`config.mk`:
```
export PLATFORM = ihp-sg13g2
export DESIGN_NAME = i2s_capture_ctrl
export DESIGN_NICKNAME = d
export VERILOG_FILES = /design/src/rtl/i2s_capture_ctrl_pkg.sv /design/src/rtl/i2s_stream_slice.sv /design/src/rtl/i2s_capture_ctrl.sv
export SDC_FILE = /design/constraint.sdc
export NUM_CORES = 1
export LEC_CHECK = 0
export BUFFER_PORTS_ARGS = -buffer_cell sg13g2_buf_2
export CAP_MARGIN = 10
export CORE_MARGIN = 20
export CORE_UTILIZATION = 55
export CTS_CLUSTER_DIAMETER = 150
export DETAILED_ROUTE_END_ITERATION = 6
export GPL_ROUTABILITY_DRIVEN = 0
export PLACE_DENSITY = 0.82
export SETUP_SLACK_MARGIN = 0.05
export SLEW_MARGIN = 20
export SYNTH_ARGS = -nofsm -noshare
export SYNTH_HDL_FRONTEND = slang
export SYNTH_SLANG_ARGS = --single-unit
```
`constraint.sdc`:
```
create_clock -name clk -period 3.25 [get_ports clk]
set_input_delay 0.975 -clock clk [delete_from_list [all_inputs] [get_ports clk]]
set_output_delay 0.975 -clock clk [all_outputs]
set_load 0.005 [all_outputs]
```
`src/rtl/i2s_capture_ctrl_pkg.sv`:
```
// Shared encodings for the I2S capture sequencer.
// State values are visible to software through the status register.
package i2s_ctrl_pkg;

  typedef enum logic [2:0] {
    S_IDLE    = 3'd0,
    S_FLUSH   = 3'd1,
    S_WARMUP  = 3'd2,
    S_ARMED   = 3'd3,
    S_CAPTURE = 3'd4,
    S_FINISH  = 3'd5
  } state_e;

  localparam logic TRIG_IMMEDIATE = 1'b0;
  localparam logic TRIG_VAD       = 1'b1;

endpackage

```
`src/rtl/i2s_stream_slice.sv`:
```
// One-entry valid/ready register between the RX FIFO head and the DMA stream.
// A load pops the FIFO in the same cycle, so data appears one cycle later.
module i2s_stream_slice #(
  parameter int DW = 32
) (
  input  logic          clk,
  input  logic          rst_n,
  input  logic          clr,
  input  logic          en,
  input  logic          last_in,
  input  logic          fifo_empty,
  input  logic [DW-1:0] fifo_rdata,
  input  logic          m_ready,
  output logic          fifo_rd,
  output logic          load,
  output logic          accept,
  output logic          m_valid,
  output logic [DW-1:0] m_data,
  output logic          m_last
);

  assign accept  = m_valid & m_ready;
  assign load    = en & ~clr & ~fifo_empty
                 & (~m_valid | m_ready);
  assign fifo_rd = load;

  always_ff @(posedge clk or negedge rst_n) begin
    if (!rst_n) begin
      m_valid <= 1'b0;
      m_data  <= '0;
      m_last  <= 1'b0;
    end else if (clr) begin
      m_valid <= 1'b0;
      m_last  <= 1'b0;
    end else if (load) begin
      m_valid <= 1'b1;
      m_data  <= fifo_rdata;
      m_last  <= last_in;
    end else if (accept) begin
      m_valid <= 1'b0;
      m_last  <= 1'b0;
    end
  end

endmodule

```
`src/rtl/i2s_capture_ctrl.sv`:
```
// I2S receive sequencer: flush, warm-up discard, trigger wait,
// then deliver exactly len_q FIFO words on a valid/ready stream.
module i2s_capture_ctrl
  import i2s_ctrl_pkg::*;
#(
  parameter int CW = 16,
  parameter int DW = 32
) (
  input  logic          clk,
  input  logic          rst_n,
  input  logic          start,
  input  logic          abort,
  input  logic          trig_sel,
  input  logic [7:0]    warmup_frames,
  input  logic [CW-1:0] capture_len,
  input  logic          ws,
  input  logic          vad_flag,
  input  logic          fifo_empty,
  input  logic          fifo_full,
  input  logic [DW-1:0] fifo_rdata,
  output logic          i2s_en,
  output logic          fifo_en,
  output logic          fifo_rd,
  output logic          fifo_flush,
  output logic          m_valid,
  output logic [DW-1:0] m_data,
  output logic          m_last,
  input  logic          m_ready,
  output logic          busy,
  output logic          done,
  output logic          overrun,
  output logic [2:0]    state
);

  state_e        state_q;
  logic [CW-1:0] len_q;
  logic [CW-1:0] issued;
  logic [7:0]    frame_ctr;
  logic          ws_q;
  logic          overrun_q;
  logic          start_ok;
  logic          cap_en;
  logic          last_in;
  logic          load;
  logic          accept;
  logic          ws_rise;

  assign start_ok = (state_q == S_IDLE) & start & ~abort
                  & (capture_len != '0);
  assign cap_en   = (state_q == S_CAPTURE) & (issued != len_q);
  assign last_in  = (issued == len_q - CW'(1));
  assign ws_rise  = ws & ~ws_q;

  assign busy       = (state_q != S_IDLE);
  assign i2s_en     = busy;
  assign fifo_en    = (state_q == S_CAPTURE);
  assign fifo_flush = abort | (state_q == S_FLUSH);
  assign done       = (state_q == S_FINISH) & accept
                    & m_last & ~abort;
  assign overrun    = overrun_q;
  assign state      = state_q;

  i2s_stream_slice #(.DW(DW)) u_slice (
    .clk        (clk),
    .rst_n      (rst_n),
    .clr        (abort),
    .en         (cap_en),
    .last_in    (last_in),
    .fifo_empty (fifo_empty),
    .fifo_rdata (fifo_rdata),
    .m_ready    (m_ready),
    .fifo_rd    (fifo_rd),
    .load       (load),
    .accept     (accept),
    .m_valid    (m_valid),
    .m_data     (m_data),
    .m_last     (m_last)
  );

  // Leave CAPTURE on the final load so its acceptance is seen in FINISH.
  always_ff @(posedge clk or negedge rst_n) begin
    if (!rst_n) begin
      state_q   <= S_IDLE;
      len_q     <= '0;
      issued    <= '0;
      frame_ctr <= '0;
      ws_q      <= 1'b1;
      overrun_q <= 1'b0;
    end else begin
      ws_q <= ws;
      if (state_q == S_CAPTURE && fifo_full)
        overrun_q <= 1'b1;
      if (abort) begin
        state_q <= S_IDLE;
      end else begin
        unique case (state_q)
          S_IDLE: begin
            if (start_ok) begin
              state_q   <= S_FLUSH;
              len_q     <= capture_len;
              issued    <= '0;
              frame_ctr <= '0;
              overrun_q <= 1'b0;
            end
          end
          S_FLUSH: state_q <= S_WARMUP;
          S_WARMUP: begin
            if (frame_ctr == warmup_frames)
              state_q <= S_ARMED;
            else if (ws_rise)
              frame_ctr <= frame_ctr + 8'd1;
          end
          S_ARMED: begin
            if (trig_sel == TRIG_IMMEDIATE || vad_flag)
              state_q <= S_CAPTURE;
          end
          S_CAPTURE: begin
            if (load) begin
              issued <= issued + CW'(1);
              if (last_in)
                state_q <= S_FINISH;
            end
          end
          S_FINISH: begin
            if (accept && m_last)
              state_q <= S_IDLE;
          end
          default: state_q <= S_IDLE;
        endcase
      end
    end
  end

endmodule

```
==> flow_summary.yaml <==
sta:
  tightest_slew_ns: 0.363
  fmax_ghz: 0.368
  tns_ns: 0
  setup_viol: 0
  period_share: 0.835
  drv_fanout: 1
  hold_violations: 0
  clock-skew-final_ns: 0.00401
  setup_slack_ns: 0.535
  maxSlewHeadroom: 0.855
  fin_crit_ns: 2.71
  grt_setup_unrepaired: "no"
  drv_slew: 0
die:
  ios: 110
  die_h_um: 160
  die_w_um: 160
  core_area_um2: 14100
  rows: 31
  dieArea_um2: 25700
  start_util: 0.566
  n_tap_cell: 0
global_routing:
  first_global_vias: 3572
  grt_overflow: 0
  grt_first_pass_wirelength_mm: 24.6
  antenna_found_initial: 0
  grt_use_total: 0.0842
  grt_max_degree: 17
power_and_ir_drop:
  power.leakage_nw: 370
  vdd_drop_max_mv: 3.63
  power_density_nw_per_um2: 269
routing:
  drt_iter0_markers: 210
  drc_errors: 0
  wl_per_cell_um: 28.8
  ant_nets: 0
  dr.pass1.iters: 4
  dr_total_vias: 3518
  wirelength_mm: 15.8
  vias_per_cell: 6.38
clocking:
  clk_pin_slew_ns: 0.03
  postCtsSetupRepairBufs: 0
  clock_path_buffers: 2
  ctsRootBufferMaster: "buf_4"
  clock_sinks: 79
  cts_tree: "built"
  clkLatencyLatePin_ns: 0.33
  ctsHoldBuffers: 0
  cts_resized: 0
  htreeDepth: 4
  cts_buffers: 17
placed_design:
  dp_hpwl_mm: 12.9
  port_buffers: 109
  dpl.cell_count: 533
  dp_slack_ns: 0.519
synth:
  ys_warn_count: 1
  syn_inst: 427
  syn_area_per_cell_um2: 18.6
  syn_area_um2: 7960
  ys_seq_area_frac: 0.486
  synth.distinct_cells: 36
  syn_nets: 493
  ys.flop_type: "dfrbpq_1"
  ys_ff_latch: 79
job:
  drv_cap: 0
critical_path:
  cp-end-kind: "output pin"
  cpPeakStageDelay_ns: 0.22
  worst_path_most_repeated_cell: "buf_2"
  critPathRequiredTime_ns: 2.27
  arrival_ns: 1.74
  crit_start: "abort"
  r2r_start: "state[2]"
  crit_path_top_delay_cell: "a21o_1"
  crit_chain: "buf_2 > nor2_1 > nand4_1 > a21o_1 > inv_4 > buf_2"
  path_max_fanout: 8
  critical_path_class: "in -> out"
  start_kind: "input port"
final_layout:
  fill_cells: 679
  diodes: 0
  final_nets: 618
  area_growth_pct: 13.9
  instances_no_fill: 551
  drive_gt1_frac: 0.249
  final_util: 0.645
worst_hold_path:
  min_path_type: "reg -> reg"
  hold_start: "overrun"
status:
  status: "finished with violations"
  violations: "fanout limit"
-- cells in the mapped netlist, types with 2 or more instances --
cell type | instances | area share
or3_1 | 9 | 0.014
nor2_1 | 20 | 0.018
or2_1 | 7 | 0.0080
xor2_1 | 19 | 0.035
nand4_1 | 9 | 0.012
buf_1 | 7 | 0.0064
buf_2 | 8 | 0.0091
xnor2_1 | 7 | 0.013
and4_1 | 3 | 0.0055
dfrbpq_1 | 79 | 0.49
a21o_1 | 11 | 0.018
nor3_2 | 4 | 0.0082
nor3_1 | 10 | 0.011
inv_2 | 2 | 0.0018
and3_1 | 2 | 0.0032
buf_8 | 8 | 0.024
a22oi_1 | 3 | 0.0041
and2_1 | 6 | 0.0068
a221oi_1 | 3 | 0.0055
nor4_1 | 12 | 0.016
nand3b_1 | 6 | 0.0096
inv_1 | 22 | 0.015
nor2b_1 | 5 | 0.0057
nand2b_1 | 4 | 0.0046
o21ai_1 | 26 | 0.030
or4_1 | 4 | 0.0073
nor4_2 | 2 | 0.0055
nand2_1 | 20 | 0.018
mux2_1 | 54 | 0.12
nand3_1 | 20 | 0.023
a21oi_1 | 21 | 0.024
buf_4 | 10 | 0.018
-- layout make-up --
cell class | instances | area (um2) | share of cell area
multi-input cells | 289 | 3440 | 0.380
clock buffers | 17 | 392 | 0.0432
flip-flops and latches | 79 | 3870 | 0.427
inverters | 25 | 145 | 0.0160
repair buffers | 140 | 1210 | 0.134
clock inverters | 1 | 5.44 | 0.000600
-- kinds of logic after synthesis --
| family | share of synthesized area |
|---|---|
| xor gates and xnor gates | 0.0474 |
| AOI/OAI and AO/OA | 0.0825 |
| buffers and inverters | 0.0814 |
| muxes | 0.123 |
| and+or+nand+nor | 0.179 |
| DFF | 0.486 |
-- state kept, by name (all words and copies together) (netlist names) --
| name | cells |
|---|---|
| overrun | 1 |
| issued | 16 |
| frame_ctr | 8 |
| len_q | 16 |
| u_slice.m_last | 1 |
| state | 3 |
| u_slice.m_valid | 1 |
| u_slice.m_data | 32 |
| ws_q | 1 |
-- routing by layer --
metal / up-vias / global-route usage / part of all wire / routed length, um
Metal5: - / 0 / 0 / 0
Metal4: 0 / 0 / 0.023 / 371
Metal3: 88 / 0.118 / 0.40 / 6280
Metal2: 1627 / 0.232 / 0.58 / 9200
Metal1: 1803 / - / - / -
-- where the power goes --
part / internal (mW) / switching, mW
sequential: 1.45 / 0.0685
clock: 0.371 / 0.242
combinational: 0.160 / 0.145
total: 1.98 / 0.456
-- path summary, 6_finish.rpt --
kind,end,cells after the start,slack [ns]
worst max-delay path,fifo_rd,6,0.54
worst min-delay path,overrun,2,0.29
worst max register to register,u_slice.m_data[2],8,1.26
worst min register to register,overrun,2,0.29
max in group asynchronous,len_q[0],4,1.63
min in group asynchronous,frame_ctr[4],1,0.88
-- stage by stage --
step                hold WS, ns  total power, mW  instance area (um2)
finish                    0.293             2.44                 9070
global route              0.315             2.52                 9070
CTS                       0.294             2.44                 9070
detailed placement        0.284             1.83                 8670
global placement          0.279             1.81                 8670
floorplan                 0.269             1.73                 7960
-- worst max-delay path: cells and delay by family --
kind,cells,cell delay [ns]
and+or+nand+nor,2,0.29
buffers and inverters,3,0.25
AOI/OAI and AO/OA,1,0.22
-- layout by cell type (no fill, tap or decap), types with 4 or more instances in the layout --
cell type  synthesis  routed
a21o_1            11      11
a21oi_1           21      21
and2_1             6       6
buf_1              7      31
buf_2              8     109
buf_8              8      16
dfrbpq_1          79      79
inv_1             22      23
mux2_1            54      54
nand2_1           20      20
nand2b_1           4       4
nand3_1           20      20
nand3b_1           6       6
nand4_1            9       9
nor2_1            20      20
nor2b_1            5       5
nor3_1            10      10
nor3_2             4       4
nor4_1            12      12
o21ai_1           26      26
or2_1              7       7
or3_1              9       9
or4_1              4       4
xnor2_1            7       7
xor2_1            19      19
No activity file was read; power rests on OpenSTA's default activity.
